--- config.mk ---
export PLATFORM = ihp-sg13g2
export DESIGN_NAME = iir_m_feeder_flat
export DESIGN_NICKNAME = d
export VERILOG_FILES = /design/src/rtl/iir_m_feeder_if.sv /design/src/rtl/iir_m_feeder.sv /design/src/flat_wrapper.sv
export SDC_FILE = /design/constraint.sdc
export NUM_CORES = 1
export LEC_CHECK = 0
export BUFFER_PORTS_ARGS = -buffer_cell sg13g2_buf_2
export CORE_ASPECT_RATIO = 1.4
export CORE_MARGIN = 17
export CORE_UTILIZATION = 60
export CTS_BUF_LIST = sg13g2_buf_4 sg13g2_buf_8
export DETAILED_ROUTE_END_ITERATION = 10
export GPL_TIMING_DRIVEN = 1
export PLACE_DENSITY = 0.81
export SLEW_MARGIN = 40
export SYNTH_ARGS = -nofsm -noshare
export SYNTH_HDL_FRONTEND = slang
export SYNTH_SLANG_ARGS = --single-unit
--- constraint.sdc ---
create_clock -name clk -period 2.3 [get_ports clk]
set_clock_uncertainty 0.05 [all_clocks]
set_input_delay 0 -clock clk [delete_from_list [all_inputs] [get_ports clk]]
set_output_delay 0 -clock clk [all_outputs]
set_load 0.005 [all_outputs]
--- src/rtl/iir_m_feeder_if.sv ---
// Bus bundle between the IIR_m sample feeder, its upstream sample source,
// the filter's request-paced ports and the downstream result sink.
interface iir_m_feeder_if #(
  parameter int DIN_W  = 12,
  parameter int DOUT_W = 18,
  parameter int CNT_W  = 16
);
  logic signed [DIN_W-1:0]  s_data;
  logic                     s_valid;
  logic                     s_ready;
  logic                     start;
  logic signed [DIN_W-1:0]  flt_din;
  logic                     flt_din_valid;
  logic                     flt_dout_prevalid;
  logic signed [DOUT_W-1:0] flt_dout;
  logic                     flt_dout_valid;
  logic signed [DOUT_W-1:0] m_data;
  logic                     m_valid;
  logic                     busy;
  logic                     done;
  logic                     underrun;
  logic [CNT_W-1:0]         in_cnt;
  logic [CNT_W-1:0]         out_cnt;

  modport master (
    input  s_data, s_valid, start, flt_dout_prevalid, flt_dout, flt_dout_valid,
    output s_ready, flt_din, flt_din_valid, m_data, m_valid, busy, done,
           underrun, in_cnt, out_cnt
  );

  modport slave (
    output s_data, s_valid, start, flt_dout_prevalid, flt_dout, flt_dout_valid,
    input  s_ready, flt_din, flt_din_valid, m_data, m_valid, busy, done,
           underrun, in_cnt, out_cnt
  );
endinterface

--- src/rtl/iir_m_feeder.sv ---
// Request-paced feeder for IIR_m: buffers upstream samples, issues one sample
// per filter request, forwards results and reports frame completion.
module iir_m_feeder #(
  parameter int DIN_W      = 12,
  parameter int DOUT_W     = 18,
  parameter int FIFO_DEPTH = 8,
  parameter int FRAME_LEN  = 40000,
  parameter int CNT_W      = 16
) (
  input  logic           clk,
  input  logic           rst,
  iir_m_feeder_if.master bus
);
  localparam int               AW          = $clog2(FIFO_DEPTH);
  localparam logic [CNT_W-1:0] FRAME_LEN_C = CNT_W'(FRAME_LEN);
  localparam bit               ONE_SHOT    = (FRAME_LEN == 1);

  typedef enum logic [2:0] {
    S_IDLE, S_PRIME, S_WAIT_REQ, S_ISSUE, S_DRAIN, S_DONE
  } state_t;

  state_t state_q, state_d;

  logic signed [DIN_W-1:0]  mem_q [FIFO_DEPTH];
  logic [AW:0]              wr_ptr_q, rd_ptr_q;
  logic                     fifo_empty, fifo_full, push, pop;
  logic signed [DIN_W-1:0]  fifo_head;

  logic signed [DIN_W-1:0]  flt_din_q, flt_din_d;
  logic                     flt_din_valid_q, flt_din_valid_d;
  logic signed [DOUT_W-1:0] m_data_q, m_data_d;
  logic                     m_valid_q, m_valid_d;
  logic                     busy_q, busy_d;
  logic                     done_q, done_d;
  logic                     underrun_q, underrun_d;
  logic [CNT_W-1:0]         in_cnt_q, in_cnt_d, in_cnt_inc;
  logic [CNT_W-1:0]         out_cnt_q, out_cnt_d;

  // Pointers carry one wrap bit so full and empty are distinguishable.
  assign fifo_empty = (wr_ptr_q == rd_ptr_q);
  assign fifo_full  = (wr_ptr_q[AW] != rd_ptr_q[AW]) &&
                      (wr_ptr_q[AW-1:0] == rd_ptr_q[AW-1:0]);
  assign push       = bus.s_valid && !fifo_full;
  assign fifo_head  = mem_q[rd_ptr_q[AW-1:0]];
  assign in_cnt_inc = in_cnt_q + CNT_W'(1);

  always_ff @(posedge clk) begin
    if (push) mem_q[wr_ptr_q[AW-1:0]] <= bus.s_data;
  end

  always_ff @(posedge clk or negedge rst) begin
    if (!rst) begin
      wr_ptr_q <= '0;
      rd_ptr_q <= '0;
    end else begin
      if (push) wr_ptr_q <= wr_ptr_q + (AW+1)'(1);
      if (pop)  rd_ptr_q <= rd_ptr_q + (AW+1)'(1);
    end
  end

  always_comb begin
    state_d         = state_q;
    pop             = 1'b0;
    flt_din_d       = flt_din_q;
    flt_din_valid_d = 1'b0;
    m_data_d        = m_data_q;
    m_valid_d       = 1'b0;
    busy_d          = busy_q;
    done_d          = 1'b0;
    underrun_d      = underrun_q;
    in_cnt_d        = in_cnt_q;
    out_cnt_d       = out_cnt_q;

    case (state_q)
      S_IDLE: begin
        if (bus.start) begin
          in_cnt_d   = '0;
          out_cnt_d  = '0;
          underrun_d = 1'b0;
          busy_d     = 1'b1;
          state_d    = S_PRIME;
        end
      end
      S_PRIME: begin
        if (!fifo_empty) begin
          pop             = 1'b1;
          flt_din_d       = fifo_head;
          flt_din_valid_d = 1'b1;
          in_cnt_d        = CNT_W'(1);
          state_d         = ONE_SHOT ? S_DRAIN : S_WAIT_REQ;
        end
      end
      S_WAIT_REQ: begin
        if (bus.flt_dout_prevalid) begin
          state_d = S_ISSUE;
          if (fifo_empty) underrun_d = 1'b1;
        end
      end
      // A request that found the FIFO empty stays pending here until data lands.
      S_ISSUE: begin
        if (!fifo_empty) begin
          pop             = 1'b1;
          flt_din_d       = fifo_head;
          flt_din_valid_d = 1'b1;
          in_cnt_d        = in_cnt_inc;
          state_d         = (in_cnt_inc == FRAME_LEN_C) ? S_DRAIN : S_WAIT_REQ;
        end
      end
      S_DRAIN: begin
        if (out_cnt_q == FRAME_LEN_C) state_d = S_DONE;
      end
      S_DONE: begin
        done_d  = 1'b1;
        busy_d  = 1'b0;
        state_d = S_IDLE;
      end
      default: state_d = S_IDLE;
    endcase

    // Results are only counted inside a frame and never beyond its length.
    if (bus.flt_dout_valid && busy_q && (out_cnt_q != FRAME_LEN_C)) begin
      m_data_d  = bus.flt_dout;
      m_valid_d = 1'b1;
      out_cnt_d = out_cnt_q + CNT_W'(1);
    end
  end

  always_ff @(posedge clk or negedge rst) begin
    if (!rst) begin
      state_q         <= S_IDLE;
      flt_din_q       <= '0;
      flt_din_valid_q <= 1'b0;
      m_data_q        <= '0;
      m_valid_q       <= 1'b0;
      busy_q          <= 1'b0;
      done_q          <= 1'b0;
      underrun_q      <= 1'b0;
      in_cnt_q        <= '0;
      out_cnt_q       <= '0;
    end else begin
      state_q         <= state_d;
      flt_din_q       <= flt_din_d;
      flt_din_valid_q <= flt_din_valid_d;
      m_data_q        <= m_data_d;
      m_valid_q       <= m_valid_d;
      busy_q          <= busy_d;
      done_q          <= done_d;
      underrun_q      <= underrun_d;
      in_cnt_q        <= in_cnt_d;
      out_cnt_q       <= out_cnt_d;
    end
  end

  assign bus.s_ready       = !fifo_full;
  assign bus.flt_din       = flt_din_q;
  assign bus.flt_din_valid = flt_din_valid_q;
  assign bus.m_data        = m_data_q;
  assign bus.m_valid       = m_valid_q;
  assign bus.busy          = busy_q;
  assign bus.done          = done_q;
  assign bus.underrun      = underrun_q;
  assign bus.in_cnt        = in_cnt_q;
  assign bus.out_cnt       = out_cnt_q;
endmodule

--- src/flat_wrapper.sv ---
// flat-port wrapper written by rule: the top's interface ports become plain ports
module iir_m_feeder_flat 
#(
  parameter int DIN_W      = 12,
  parameter int DOUT_W     = 18,
  parameter int FIFO_DEPTH = 8,
  parameter int FRAME_LEN  = 40000,
  parameter int CNT_W      = 16
)
  (clk, rst, bus_s_data, bus_s_valid, bus_start, bus_flt_dout_prevalid, bus_flt_dout, bus_flt_dout_valid, bus_s_ready, bus_flt_din, bus_flt_din_valid, bus_m_data, bus_m_valid, bus_busy, bus_done, bus_underrun, bus_in_cnt, bus_out_cnt);
  iir_m_feeder_if #(.DIN_W(DIN_W), .DOUT_W(DOUT_W), .CNT_W(CNT_W)) bus_i ();
  input  logic clk;
  input  logic rst;
  input wire logic [$bits(bus_i.s_data)-1:0] bus_s_data;
  input wire logic [$bits(bus_i.s_valid)-1:0] bus_s_valid;
  input wire logic [$bits(bus_i.start)-1:0] bus_start;
  input wire logic [$bits(bus_i.flt_dout_prevalid)-1:0] bus_flt_dout_prevalid;
  input wire logic [$bits(bus_i.flt_dout)-1:0] bus_flt_dout;
  input wire logic [$bits(bus_i.flt_dout_valid)-1:0] bus_flt_dout_valid;
  output wire logic [$bits(bus_i.s_ready)-1:0] bus_s_ready;
  output wire logic [$bits(bus_i.flt_din)-1:0] bus_flt_din;
  output wire logic [$bits(bus_i.flt_din_valid)-1:0] bus_flt_din_valid;
  output wire logic [$bits(bus_i.m_data)-1:0] bus_m_data;
  output wire logic [$bits(bus_i.m_valid)-1:0] bus_m_valid;
  output wire logic [$bits(bus_i.busy)-1:0] bus_busy;
  output wire logic [$bits(bus_i.done)-1:0] bus_done;
  output wire logic [$bits(bus_i.underrun)-1:0] bus_underrun;
  output wire logic [$bits(bus_i.in_cnt)-1:0] bus_in_cnt;
  output wire logic [$bits(bus_i.out_cnt)-1:0] bus_out_cnt;
  assign bus_i.s_data = bus_s_data;
  assign bus_i.s_valid = bus_s_valid;
  assign bus_i.start = bus_start;
  assign bus_i.flt_dout_prevalid = bus_flt_dout_prevalid;
  assign bus_i.flt_dout = bus_flt_dout;
  assign bus_i.flt_dout_valid = bus_flt_dout_valid;
  assign bus_s_ready = bus_i.s_ready;
  assign bus_flt_din = bus_i.flt_din;
  assign bus_flt_din_valid = bus_i.flt_din_valid;
  assign bus_m_data = bus_i.m_data;
  assign bus_m_valid = bus_i.m_valid;
  assign bus_busy = bus_i.busy;
  assign bus_done = bus_i.done;
  assign bus_underrun = bus_i.underrun;
  assign bus_in_cnt = bus_i.in_cnt;
  assign bus_out_cnt = bus_i.out_cnt;
  iir_m_feeder #(.DIN_W(DIN_W), .DOUT_W(DOUT_W), .FIFO_DEPTH(FIFO_DEPTH), .FRAME_LEN(FRAME_LEN), .CNT_W(CNT_W)) u_core (.clk(clk), .rst(rst), .bus(bus_i));
endmodule
==> Yosys cells after proc, flatten, opt, wreduce, memory -nomap -nowiden <==
Memories as Yosys holds them, arrays and structs flattened. A register that Yosys moved wholly into a read port is not among the register bits.
Index checks and enable logic that the tools add are counted.
{ "totals": {"output_inout_bits": 68, "latch_bits": 0, "ramBits": 96, "rom_bits": 0, "register_bits": 66, "memories": 1, "elab_cells": 78, "in_bits": 36} }
{ "mem_list": {"columns": ["name", "words", "width", "read_ports", "rd_clocked_by_memory_dff", "write_ports", "line_no", "rtl"], "rows": [
  ["u_core.mem_q", 8, 12, 1, 1, 1, "iir_m_feeder.sv:24", "logic signed [DIN_W-1:0] mem_q [FIFO_DEPTH];"]
]} }
{ "op_classes": {"div": 0, "shifts": 0, "n_reduce_logical": 19, "bitwise_logic": 1, "addsub": 4, "n_eq_ne": 17, "n_mul": 0, "n_mux": 25, "n_lt_le_gt_ge": 0} }
{ "op_table": {"columns": ["cell", "count"], "rows": [
  ["$mux 16", 5],
  ["$pmux 16 s3", 1],
  ["$add 16x1->16 const B", 2],
  ["$eq 16x16->1 const B", 2],
  ["$mux 3", 6],
  ["$ne 16x16->1 const B", 1],
  ["$pmux 3 s5", 1],
  ["$mux 1", 10],
  ["$add 4x1->4 const B", 2],
  ["$ne 2x2->1 const B", 4],
  ["$reduce_and 4->1", 2],
  ["$reduce_bool 2->1", 4],
  ["$eq 3x2->1 const B", 2],
  ["$eq 3x3->1 const B", 2],
  ["$reduce_and 2->1", 3],
  ["$reduce_and 5->1", 1],
  ["$eq 4x4->1", 1],
  ["$logic_and 1x1->1", 4],
  ["$ne 2x1->1 const B", 2],
  ["$pmux 1 s2", 2],
  ["$eq 3x1->1 const B", 1],
  ["$eq 3x3->1", 1],
  ["$logic_not 3->1", 1],
  ["$reduce_bool 3->1", 1],
  ["other kinds (4)", 5]
]} }

==> Logic depth before layout (Yosys ltp) <==
Gate-level depths: netlist (run 1).
{ "depth": {"ltp_word": 6, "ltp_mapped": 9, "ltp_nobuf": 5} }

==> Worst setup path before layout (run 1) <==
No wires, ideal clock.
{ "synth_path": {"path_type": "flip-flop to flip-flop", "from": "register u_core.out_cnt_q[14] (netlist: u_core.bus.out_cnt[14])", "to": "register u_core.m_data_q[10] (netlist: u_core.bus.m_data[10])", "setup_time_ns": 0.122, "t_arrival_ns": 1.185, "t_required_ns": 2.128, "synth_period_minus_slack_ns": 1.357, "path_stages_with_launch": 8, "path_slack_ns": 0.943, "path_cell_list": "dfrbpq_1 -> nor4_1 -> nand4_1 -> o21ai_1 -> buf_2 -> buf_4 -> buf_4 -> mux2_1"} }
{ "synth_via": {"elab_chain_len": 2} }
{ "synth_rtl": {"columns": ["item", "line_no", "rtl"], "rows": [
  ["start, declared", "iir_m_feeder.sv:37", "logic [CNT_W-1:0] out_cnt_q, out_cnt_d;"],
  ["start signal, assigned", "iir_m_feeder.sv:150", "out_cnt_q <= out_cnt_d;"],
  ["$ne 16x16->1", "iir_m_feeder.sv:121", "if (bus.flt_dout_valid && busy_q && (out_cnt_q != FRAME_LEN_C)) begin"],
  ["$logic_and 1x1->1", "iir_m_feeder.sv:121", null],
  ["end signal, assigned", "iir_m_feeder.sv:144", "m_data_q <= m_data_d;"],
  ["end, declared", "iir_m_feeder.sv:31", "logic signed [DOUT_W-1:0] m_data_q, m_data_d;"]
]} }
No other way between the ends.
A chain may end at the register's enable or synchronous reset.

==> Final worst setup path (run 1) <==
{ "layout_path": {"from": "register u_core.wr_ptr_q[1]", "to": "memory u_core.mem_q[3][1]"} }
{ "layout_via": {"elab_chain_len": 6} }
{ "layout_rtl": {"columns": ["item", "line_no", "rtl"], "rows": [
  ["start, declared", "iir_m_feeder.sv:25", "logic [AW:0] wr_ptr_q, rd_ptr_q;"],
  ["start signal, assigned", "iir_m_feeder.sv:56", "if (push) wr_ptr_q <= wr_ptr_q + (AW+1)'(1);"],
  ["$eq 3x3->1", "iir_m_feeder.sv:42", "(wr_ptr_q[AW-1:0] == rd_ptr_q[AW-1:0]);"],
  ["$logic_and 1x1->1", "iir_m_feeder.sv:41", "assign fifo_full = (wr_ptr_q[AW] != rd_ptr_q[AW]) &&"],
  ["$logic_not 1->1", "iir_m_feeder.sv:43", "assign push = bus.s_valid && !fifo_full;"],
  ["$logic_and 1x1->1", "iir_m_feeder.sv:43", null],
  ["$mux 1", "iir_m_feeder.sv:48", "if (push) mem_q[wr_ptr_q[AW-1:0]] <= bus.s_data;"],
  ["$mux 1 (implied by the code)", "iir_m_feeder.sv:48", null],
  ["end, declared", "iir_m_feeder.sv:24", null]
]} }
Several ways; a longest one is shown, not always the timed one.

==> impl.org, run 1 <==
** Critical path
- Type of the worst setup path :: reg -> reg
- The most critical setup path has its startpoint at u_core.wr_ptr_q[1]$_DFFE_PN0P_.
- Arrival time at the worst endpoint :: 1990 ps
- Required @ worst endpoint :: between 2000 and 2500 ps
- Worst r2r dst :: u_core.mem_q[3][1]$_DFFE_PP_
- In this run the worst path has a maximum fanout of 8.
- For the worst flop-to-flop path, the logic depth is 6.
- The startpoint identified for the worst register-to-register timing path is u_core.wr_ptr_q[1]$_DFFE_PN0P_.
- The worst register-to-register path has a setup slack of 440 ps.
- The critical path ends at u_core.mem_q[3][1]$_DFFE_PP_.
- Kind of end point of the critical path :: flop
- STA classifies the critical path startpoint as a flop.

** Floorplan
- From bottom edge to top edge, the die measures roughly 220 µm.
- After floorplanning, the core was divided into 48 placement rows.
- The flow inserted 0 tap cells.
- Core area :: approximately 24000 µm²
- I/O pin count :: between 100 and 150
- In this run the horizontal extent of the chip is roughly 170 µm.
- The die covers approximately 37000 µm².
- For this configuration, the core starts out at a cell density of between 60% and 70%.

** STA
- Dividing the final minimum period by the clock period gives 80.8%.
- Setup violations remaining at the end of the flow were counted as 0.
- The final-report max-slew violation count was 0.
- Max-fanout violation count :: 1
- Tightest slew margin relative to the limit :: 82.2%
- Setup slack closes at 442 ps.
- Across all hold checks on the routed design, the worst slack comes to between 200 and 250 ps.
- For this run, the top clock speed supported by timing is 0.538 GHz.
- Worst slew pin tran :: roughly 450 ps
- Hold Violations, Final :: 0
- Total negative setup slack :: 0 ps
- Setup repair after global routing left no endpoint under its margin.
- The smallest clock period supported by the final layout is computed as approximately 1900 ps.

** Placed design
- Once detailed placement completed, the half-perimeter wirelength came to between 15000 and 20000 µm.
- The congestion estimate from routability-driven global placement came to between 0.4 and 0.5.
- Placed standard-cell area :: 16400 µm²
- Number of cells after detailed placement :: about 850
- At the placement stage, the worst setup path has a slack of roughly 460 ps.
- I/O Buffers :: between 100 and 150

** Logic synthesis
- In this run, distinct cell masters in the synthesized netlist total 33.
- Count of synthesis-stage warnings from yosys :: 1
- Sequential-to-total area share from yosys stat :: between 50% and 60%
- After synthesis, the mean cell area works out to approximately 23 µm².
- In this run, synthesis produced a sequential element count of ~170.
- Post-Synthesis Cell Area :: roughly 15000 µm²
- Number of instances in the synthesized netlist :: between 600 and 700

** Flow run
- Max-cap violations :: 0

** Global routing
- Entering global routing, the biggest net connects 17 pins.
- The number of antenna violations at the first check in global routing is 0.
- Global-route wire length before repair :: between 40000 and 50000 µm
- For this run the aggregate overflow at the end of global routing stands at 0.
- Number of global-route vias before repair :: between 6000 and 7000
- GRT Util Overall :: 10.3%

** Min path
- In this run the worst hold path is classified as in -> reg.

** Finish
- Post-route non-filler standard cell count :: approximately 950
- The repair_antennas step left the layout with diodes totalling 0.
- Leaving out fill and tap cells, the most frequent cell in the layout is sg13g2_dfrbpq_1.
- Proportion of layout cells with a drive suffix above 1 :: 18.1%
- Commonest cells after routing, fill and taps aside :: sg13g2_dfrbpq_1, sg13g2_mux2_1, sg13g2_buf_2
- Total number of nets in the final design :: 976
- Relative to the synthesized area, the layout overhead comes to 21.7%.
- With fillers left out, the area of the finished cells amounts to 18300 µm².

** Power
- VDD sags by at most ~7.3 mV.
- Power density over the cells :: roughly 620 nW/µm²
- Leakage Power :: 516 nW

** Clock tree
- The clock reaches the later pin of the worst-skew pair after approximately 300 ps.
- Post-CTS Setup Bufs :: 0
- Number of H-tree branching levels :: 5
- CTS root buffer :: sg13g2_buf_8
- Buffers from clock root to sink, at most :: 3
- Clock-pin transition on the worst setup and hold timing paths :: 30 ps
- Number of buffers created by CTS :: slightly below 50
- Counting every sink on the clock net gives between 150 and 200.
- TritonCTS built the clock tree.

** Detailed routing
- Final wirelength :: 27900 µm
- # DRC :: 0
- After the first detailed-routing iteration, the DRC count stood at just under 300.
- The routed layout has a little under 6000 vias.
- Ratio of routed vias to standard cells :: about 6.2
- Dividing the detail-routed wire length by the instance count gives 29.3 µm.
- Residual antenna-violating net count after detailed routing :: 0
- Detailed-routing iteration count for the pre-antenna-repair pass :: 4

** Status
- Violated checks :: max-fanout violations
- The flow ran to the end, but the final reports show violations.
==> cells in the mapped netlist <==
cell               n  share of area (%)
sg13g2_nor3_2      4               0.44
sg13g2_inv_1      14               0.51
sg13g2_nand3b_1    6               0.51
sg13g2_mux4_1     24                6.1
sg13g2_tiehi       1              0.048
sg13g2_nor4_2      1               0.15
sg13g2_dfrbpq_1  174                 57
sg13g2_nor2_2      1              0.073
sg13g2_and4_1      1              0.097
sg13g2_nor2_1     22                1.1
sg13g2_buf_2      13               0.79
sg13g2_or2_1       3               0.18
sg13g2_nor2b_1     7               0.42
sg13g2_and3_1      2               0.17
sg13g2_a21oi_1    23                1.4
sg13g2_a21o_1     16                1.4
sg13g2_a221oi_1    2               0.19
sg13g2_nor3_1     17                1.0
sg13g2_nand2_1    32                1.5
sg13g2_xor2_1      3               0.29
sg13g2_and2_1     17                1.0
sg13g2_buf_8       8                1.3
sg13g2_a21oi_2     1              0.097
sg13g2_buf_1      32                1.5
sg13g2_buf_4       7               0.68
sg13g2_nand3_1    18                1.1
sg13g2_xnor2_1    11                1.1
sg13g2_mux2_2      2               0.27
sg13g2_mux2_1    125                 15
sg13g2_o21ai_1    44                2.7
sg13g2_nor4_1      7               0.51
sg13g2_nand2b_1    7               0.42
sg13g2_nand4_1    15                1.1
==> power by group <==
part,internal (mW),switching (mW)
logic,1.56,1.15
clock network,1.58,0.896
registers,5.66,0.482
==> cell type report <==
class / count / area [µm²]
multi-input combinational: 411 / 5750
fill: 913 / 5870
tie: 96 / 697
clock buffer: 49 / 1160
timing repair buffer: 194 / 1970
sequential: 174 / 8520
clock inverter: 14 / 76.2
inverter: 14 / 76.2
==> sequential cells by signal, summed over array words and instances, names as in the netlist <==
| signal | count |
|---|---|
| u_core.mem_q | 96 |
| u_core.bus.in_cnt | 16 |
| u_core.bus.done | 1 |
| u_core.wr_ptr_q | 4 |
| u_core.state_q | 3 |
| u_core.bus.flt_din | 12 |
| u_core.rd_ptr_q | 4 |
| u_core.bus.underrun | 1 |
| u_core.bus.out_cnt | 16 |
| u_core.bus.m_valid | 1 |
| u_core.bus.busy | 1 |
| u_core.bus.m_data | 18 |
| u_core.bus.flt_din_valid | 1 |
==> metal layers <==
layer	track usage [%]	vias to the layer above	wire length, µm
Metal2	28.9	2757	16200
Metal5	0	-	0
Metal1	-	2996	-
Metal4	0.396	0	877
Metal3	13.7	134	10900
==> cell families after synthesis <==
family                 synth area share, %
AO/OA/AOI/OAI                         5.70
XOR/XNOR                              1.35
multiplexers                          21.5
flip-flops                            56.8
AND/OR/NAND/NOR                       9.81
buffers and inverters                 4.78
other                               0.0484
==> worst max-delay path, stage by stage, from the launching register on <==
cell             delay, ps
sg13g2_dfrbpq_1        290
sg13g2_xnor2_1         160
sg13g2_nand4_1         310
sg13g2_nand3b_1        230
sg13g2_or2_1           260
sg13g2_buf_2           230
sg13g2_mux2_1          200
==> worst min path at each step <==
stage,startpoint,end,cells after the start
CTS,bus_flt_dout[2],u_core.bus.m_data[2]$_DFFE_PN0P_,3
finish,bus_flt_dout[15],u_core.bus.m_data[15]$_DFFE_PN0P_,3
global placement,bus_flt_dout[11],u_core.bus.m_data[11]$_DFFE_PN0P_,2
detailed placement,bus_flt_dout[2],u_core.bus.m_data[2]$_DFFE_PN0P_,2
floorplan,rst,u_core.bus.busy$_DFFE_PN0P_,0
global route,bus_flt_dout[13],u_core.bus.m_data[13]$_DFFE_PN0P_,3
==> per-stage QoR <==
stage / total power, mW / util [%]
3_5_place_dp: 8.82 / 68.2
3_3_place_gp: 8.68 / 68.2
4_1_cts: 11.3 / 75.7
2_1_floorplan: 8.10 / -
5_1_grt: 11.8 / 75.7
6_report: 11.3 / 75.7
==> what timing repair did <==
item / in CTS / in global routing
setup endpoints to repair: 0 / 0
hold buffers: 35 / 0
endpoints found under the hold margin: 127 / 0
gates resized for setup: 0 / 0
Power figures use the tool's default switching activity.
==> run 2, diff against run 1 <==
--- a/config.mk
+++ b/config.mk
@@ -8,11 +8,11 @@
 export BUFFER_PORTS_ARGS = -buffer_cell sg13g2_buf_2
 export CORE_ASPECT_RATIO = 1.4
 export CORE_MARGIN = 17
-export CORE_UTILIZATION = 60
+export CORE_UTILIZATION = 59
 export CTS_BUF_LIST = sg13g2_buf_4 sg13g2_buf_8
 export DETAILED_ROUTE_END_ITERATION = 10
 export GPL_TIMING_DRIVEN = 1
-export PLACE_DENSITY = 0.81
+export PLACE_DENSITY = 0.79
 export SLEW_MARGIN = 40
 export SYNTH_ARGS = -nofsm -noshare
 export SYNTH_HDL_FRONTEND = slang
==> constraint.sdc (replaced) <==
create_clock -name clk -period 1.95 [get_ports clk]
set_clock_uncertainty 0.05 [all_clocks]
set_input_delay 0 -clock clk [delete_from_list [all_inputs] [get_ports clk]]
set_output_delay 0 -clock clk [all_outputs]
set_load 0.005 [all_outputs]
==> impl.org, run 2 (same netlist as run 1, synthesis figures left out) <==
** Detailed routing
- Wire segments on Metal3 add up to roughly 11000 µm in the final route.
- Dividing the detail-routed wire length by the instance count gives between 20 and 30 µm.
- Before antenna repair, the detailed router went through 4 iterations.
- In the routed design, unresolved DRC markers number 0.
- Residual antenna-violating net count after detailed routing :: 0
- After detailed routing, the total wire length is 26900 µm.
- Metal2 Wirelength :: roughly 15000 µm
- After detailed routing, the number of vias per cell comes to between 6 and 7.
- DRC marker count from the first detailed-route iteration :: approximately 310
- Via count of the routed design :: ~6000
- Detailed routing placed a total of 510 µm of wire on Metal4.

** Status
- Violated checks :: max-fanout violations
- The flow ran to the end, but the final reports show violations.

** STA
- Max-fanout violation count :: 1
- The number of hold violations in the final report came to 0.
- Setup repair after global routing missed its margin :: no
- Setup violations remaining at the end of the flow were counted as 0.
- Tightest slew margin relative to the limit :: roughly three quarters
- The final-report max-slew violation count is 0.
- Total negative setup slack :: 0 ps
- For the pin with the worst max-slew slack, the measured transition is roughly 580 ps.
- Shortest period the worst path allows :: around 1700 ps
- The worst path uses 87.9% of the clock period.
- Derived from the worst setup path, the maximum achievable clock frequency is 0.584 GHz.

** Finish
- In the layout the commonest cells are sg13g2_dfrbpq_1, sg13g2_mux2_1, sg13g2_buf_2.
- The area growth from synthesis to layout is 21.7%.
- Antenna diode count :: 0
- Total number of nets in the final design :: ~980
- The library cell used most frequently in the layout, excluding fill and tap cells, is sg13g2_dfrbpq_1.
- The register with the most flip-flops in the layout has between 90 and 100 of them.
- Of the cells placed in the final design, the portion with a size suffix greater than 1 is a little under a fifth.

** Critical path
- Arrival time at the worst endpoint :: roughly 1800 ps
- The setup check on the worst reg-to-reg path leaves a slack of 240 ps.
- In this run the critical register-to-register path is launched from u_core.rd_ptr_q[0]$_DFFE_PN0P_.
- The most critical setup path has its startpoint at u_core.rd_ptr_q[0]$_DFFE_PN0P_.
- In this run the worst path has a maximum fanout of 8.
- The worst setup path is launched from a flop.
- In this run the critical register-to-register path is captured at u_core.mem_q[4][3]$_DFFE_PP_.
- The worst setup path is captured at a flop.
- Type of the worst setup path :: reg -> reg
- Counting cells, the worst reg-to-reg path comes to 6.
- At the worst endpoint, the required time is between 2000 and 2500 ps.

** Floorplan
- For this configuration, the core starts out at a cell density of between 60% and 70%.
- Pin placement for this block handled about 100 I/O pins.
- The core region is ~25000 µm².
- The die is 223 µm tall.
- The die is about 170 µm wide.
- Die area :: about 38000 µm²
- Number of tap cells inserted :: 0
- Number of core rows :: ~50

** Clock tree
- The H-tree was split into 5 levels.
- Clock-pin slew was measured on the worst setup and hold paths at approximately 30 ps.
- Number of buffers created by CTS :: between 40 and 50
- CTS root buffer :: sg13g2_buf_8
- Clk Latency, worst-skew pair :: 300 ps
- Once the clock tree was built, the setup fixing pass inserted 0 buffers.
- The clock passes through at most 3 buffers.
- For this design, the sink count on the clock tree is 174.
- Quantity of gates resized following cts :: 0
- Hold repair after CTS inserted 35 buffers.
- Clock tree from TritonCTS :: done

** Placed design
- Half-perimeter wire length after detailed placement :: slightly below 20000 µm
- Buffers placed on the I/O ports in this run total slightly above 100.
- Final estimated routing congestion in global placement :: ~0.47

** Power
- The design draws 13.4 mW.
- VDD IR max :: approximately 9.0 mV
- Power density over the cells :: 734 nW/µm²
- Leakage Power :: between 500 and 600 nW

** Min path
- The worst hold path belongs to the class in -> reg.
- In this run the most critical hold path is launched from bus_flt_dout[13].
- For hold timing, the worst endpoint is u_core.bus.m_data[13]$_DFFE_PN0P_.
- Cell count of the worst hold path :: 3

** Global routing
- Global-route wire length before repair :: about 43000 µm
- Grt total ovfl :: 0
- Number of global-route vias before repair :: slightly above 6000
- Entering global routing, the biggest net connects 17 pins.
- Global routing used about 9.8% of the available tracks across all layers.
- Antenna violations before repair :: 0

** Flow run
- Max-cap violations :: 0
[run 2: critical path: stages (launching register included)]
cell,delay (ps)
sg13g2_dfrbpq_1,280
sg13g2_xnor2_1,140
sg13g2_nand4_1,110
sg13g2_nand3_1,140
sg13g2_nor3_1,490
sg13g2_buf_8,220
sg13g2_mux2_1,170
[run 2: area by class of cell]
| cell class | count | area (µm²) |
|---|---|---|
| Sequential cell | 174 | 8520 |
| Fill cell | 992 | 6640 |
| Multi-Input combinational cell | 411 | 5750 |
| Timing Repair Buffer | 193 | 1980 |
| Clock buffer | 49 | 1160 |
| Tie cell | 96 | 697 |
| Clock inverter | 14 | 76.2 |
| Inverter | 14 | 76.2 |
[run 2: where the power goes]
part           switching [mW]  internal [mW]
Clock                    1.07           1.86
Combinational            1.34           1.87
Sequential              0.587           6.68
[run 2: stage by stage]
| stage | setup WS [ps] | std cells | cell area (µm²) | util [%] | hold WS [ps] |
|---|---|---|---|---|---|
| 6_report | 237 | 951 | 18300 | 73.3 | 211 |
| 5_1_grt | 92.0 | 951 | 18300 | 73.3 | 195 |
| 4_1_cts | 206 | 951 | 18300 | 73.3 | 193 |
| 3_5_place_dp | 239 | 853 | 16500 | 66.1 | 145 |
| 3_3_place_gp | 231 | 853 | 16500 | 66.1 | 146 |
| 2_1_floorplan | 593 | 755 | 15700 | - | 47.0 |
[run 2: how the worst max path moves through the flow]
stage | slack (ps) | end
floorplan | 590 | u_core.bus.m_data[10]$_DFFE_PN0P_
global placement | 230 | u_core.mem_q[4][5]$_DFFE_PP_
detailed placement | 240 | u_core.mem_q[4][3]$_DFFE_PP_
CTS | 210 | u_core.mem_q[4][5]$_DFFE_PP_
global route | 90 | u_core.mem_q[4][9]$_DFFE_PP_
finish | 240 | u_core.mem_q[4][3]$_DFFE_PP_
[run 2: routing by layer]
metal / vias to the layer above / GRT usage (%) / part of all wire (%)
Metal4: 0 / 0.0733 / 1.9
Metal1: 2995 / - / -
Metal3: 98 / 14.3 / 42
Metal5: - / 0 / 0
Metal2: 2804 / 26.3 / 56
==> run 3, diff against run 2 <==
--- a/config.mk
+++ b/config.mk
@@ -8,11 +8,11 @@
 export BUFFER_PORTS_ARGS = -buffer_cell sg13g2_buf_2
 export CORE_ASPECT_RATIO = 1.4
 export CORE_MARGIN = 17
-export CORE_UTILIZATION = 59
+export CORE_UTILIZATION = 30
 export CTS_BUF_LIST = sg13g2_buf_4 sg13g2_buf_8
 export DETAILED_ROUTE_END_ITERATION = 10
 export GPL_TIMING_DRIVEN = 1
-export PLACE_DENSITY = 0.79
+export PLACE_DENSITY = 0.43
 export SLEW_MARGIN = 40
 export SYNTH_ARGS = -nofsm -noshare
 export SYNTH_HDL_FRONTEND = slang
==> impl.org, run 3 (same netlist as run 1, synthesis figures left out) <==
** Status
- Run status :: finished with violations
- Violated checks :: max-fanout violations

** Global routing
- The first global-routing pass estimated roughly 46000 µm of wire.
- GRT Util Overall :: under 10%
- Antenna violations before repair :: 0
- Grt total ovfl :: 0
- Maximum number of pins on one net before global-route repair :: 17
- Number of global-route vias before repair :: slightly above 6000

** Placed design
- The number of placed instances, taps included, is 875.
- I/O Buffers :: slightly above 100
- Final estimated routing congestion in global placement :: approximately 0.46
- Once detailed placement completed, the half-perimeter wirelength came to 22700 µm.

** Critical path
- In this run the worst setup path begins at u_core.bus.out_cnt[9]$_DFFE_PN0P_.
- Worst path slowest cell :: sg13g2_nand4_1
- Arrival time at the worst endpoint :: 1820 ps
- In this run the register-to-register setup slack is 270 ps.
- Critical-path cell list :: nor4_1 > nand4_1 > o21ai_1 > buf_1 > buf_1 > mux2_1 > a21o_1
- CP peak stage delay :: ~230 ps
- Startpoint of the lowest-slack register-to-register path :: u_core.bus.out_cnt[9]$_DFFE_PN0P_
- Kind of end point of the critical path :: flop
- Required @ worst endpoint :: around 2100 ps
- Kind of cell adding the most delay to the critical path :: buffers and inverters
- Worst r2r dst :: u_core.bus.out_cnt[15]$_DFFE_PN0P_
- Type of the worst setup path :: reg -> reg
- The most numerous cell type found on the critical path is sg13g2_buf_1.
- The number of cells on the worst reg-to-reg path is 7.
- Max Fanout on Critical Path :: 8
- The critical path contains buffers and inverters numbering 2 combined.
- Sort of element at the start of the critical path :: flop

** Flow run
- Max-cap violations in this run came to 0.

** Detailed routing
- Mean routed wirelength per cell :: roughly 31 µm
- # DRC :: 0
- Wires add up to 30400 µm.
- Residual antenna-violating net count after detailed routing :: 0
- Detailed-routing iteration count for the pre-antenna-repair pass :: 4
- Ratio of routed vias to standard cells :: roughly 6.0
- The detailed router placed approximately 5800 vias in this run.
- DRC marker count from the first detailed-route iteration :: about 230

** STA
- Max-fanout violation count :: 1
- Measured against its own limit, the worst slew margin works out to between 80% and 90%.
- Setup repair after global routing left no endpoint under its margin.
- The final-report max-slew violation count is 0.
- Worst hold margin :: 203 ps
- Final cycle utilization of the critical path :: between 80% and 90%
- Shortest period the worst path allows :: 1680 ps
- Setup violations remaining at the end of the flow were counted as 0.
- Worst slew pin tran :: between 400 and 500 ps
- After routing, the total negative slack on setup checks comes to 0 ps.
- Timing would allow up to around 0.60 GHz.
- The number of hold violations in the final report was 0.

** Floorplan
- Number of core rows :: 69
- Number of tap cells inserted :: 0
- Initial standard-cell utilization of the core :: 30.5%
- The floorplan step set the die width to approximately 220 µm.
- The die covers between 60000 and 70000 µm².
- Core area :: roughly 49000 µm²
- Die height :: ~300 µm
- between 100 and 150 I/O pins were placed.

** Finish
- Antenna diode count :: 0
- Commonest cells after routing, fill and taps aside :: sg13g2_dfrbpq_1, sg13g2_mux2_1, sg13g2_buf_2
- The area growth from synthesis to layout is 22.5%.
- Number of flip-flops under the largest register name :: 96
- Post-route non-filler standard cell count :: 973
- For this run, the post-layout net count is around 1000.
- The library cell used most frequently in the layout, excluding fill and tap cells, is sg13g2_dfrbpq_1.
- Counting the fill cells in the layout gives a little over 3000.
- Proportion of layout cells with a drive suffix above 1 :: 17.2%

** Clock tree
- Post-CTS repair changed the size of 0 cells.
- Buffers inserted during clock tree synthesis total between 40 and 50.
- Number of hold buffers added after cts :: 35
- Post-CTS Setup Bufs :: 0
- For this design, the sink count on the clock tree is 174.
- TritonCTS built the clock tree.
- CTS placed an instance of sg13g2_buf_8 at the clock tree root.
- Clk Latency, worst-skew pair :: between 300 and 400 ps
- After clock tree synthesis, the clock-pin slew on the worst setup and hold paths is ~30 ps.
- The clock passes through at most 3 buffers.
- Number of H-tree branching levels :: 5

** Power
- Leakage Power :: ~2000 nW
- Power density over the cells :: approximately 730 nW/µm²
- VDD IR max :: 6.66 mV
- The design draws about 13 mW.

** Min path
- Beginning of the worst hold path :: bus_flt_dout[7]
- Worst min-delay path class :: in -> reg
- The worst hold path was traced through 3 stages.
- Hold Path Sink :: u_core.bus.m_data[7]$_DFFE_PN0P_
==> run 3: changes by cell type in the layout (fill, tap and decap cells not counted) <==
cell,change
sg13g2_buf_1,+29
sg13g2_buf_2,-4
sg13g2_buf_4,-1
sg13g2_buf_8,-2
==> run 3: area by class of cell <==
| class | instances | area (µm²) | share of cell area (%) |
|---|---|---|---|
| sequential | 174 | 8520 | 46.4 |
| multi-input combinational | 411 | 5750 | 31.3 |
| timing repair buffer | 215 | 2090 | 11.4 |
| clock buffer | 49 | 1160 | 6.29 |
| tie | 96 | 697 | 3.79 |
| clock inverter | 14 | 76.2 | 0.415 |
| inverter | 14 | 76.2 | 0.415 |
==> run 3: how the worst max path moves through the flow <==
stage                                    endpoint  slack, ps  depth (start not counted)
2_1_floorplan   u_core.bus.m_data[10]$_DFFE_PN0P_        590                          7
3_3_place_gp    u_core.bus.out_cnt[2]$_DFFE_PN0P_        290                          7
3_5_place_dp    u_core.bus.out_cnt[1]$_DFFE_PN0P_        270                          7
4_1_cts         u_core.bus.out_cnt[2]$_DFFE_PN0P_        250                          7
5_1_grt        u_core.bus.out_cnt[14]$_DFFE_PN0P_        120                          7
6_report       u_core.bus.out_cnt[15]$_DFFE_PN0P_        270                          7
==> run 3: layer usage <==
metal | wire (µm) | GRT usage, % | vias up
Metal1 | - | - | 3041
Metal2 | 16800 | 15.4 | 2724
Metal3 | 13300 | 9.39 | 49
Metal4 | 302 | 0 | 0
Metal5 | 0 | 0 | -
==> run 3: stage by stage <==
step | utilization, % | setup WS [ps] | instance area [µm²]
after floorplan | - | 593 | 15700
after global placement | 33.7 | 285 | 16600
after CTS | 37.3 | 246 | 18400
after detailed placement | 33.7 | 273 | 16600
final | 37.3 | 272 | 18400
after global routing | 37.3 | 121 | 18400
==> run 3: worst reg2reg max path, delay by kind of cell (launching register included) <==
family          cells  stage delay [ps]
compound gates      2              260
mux                 1              210
flops               1              220
simple gates        2              400
buf+inv             2              420
==> run 3: report_power, final <==
part | switching, mW | total (mW) | internal, mW
Combinational | 1.41 | 3.27 | 1.86
Clock | 1.09 | 2.95 | 1.86
Sequential | 0.544 | 7.22 | 6.67
Total | 3.04 | 13.4 | 10.4
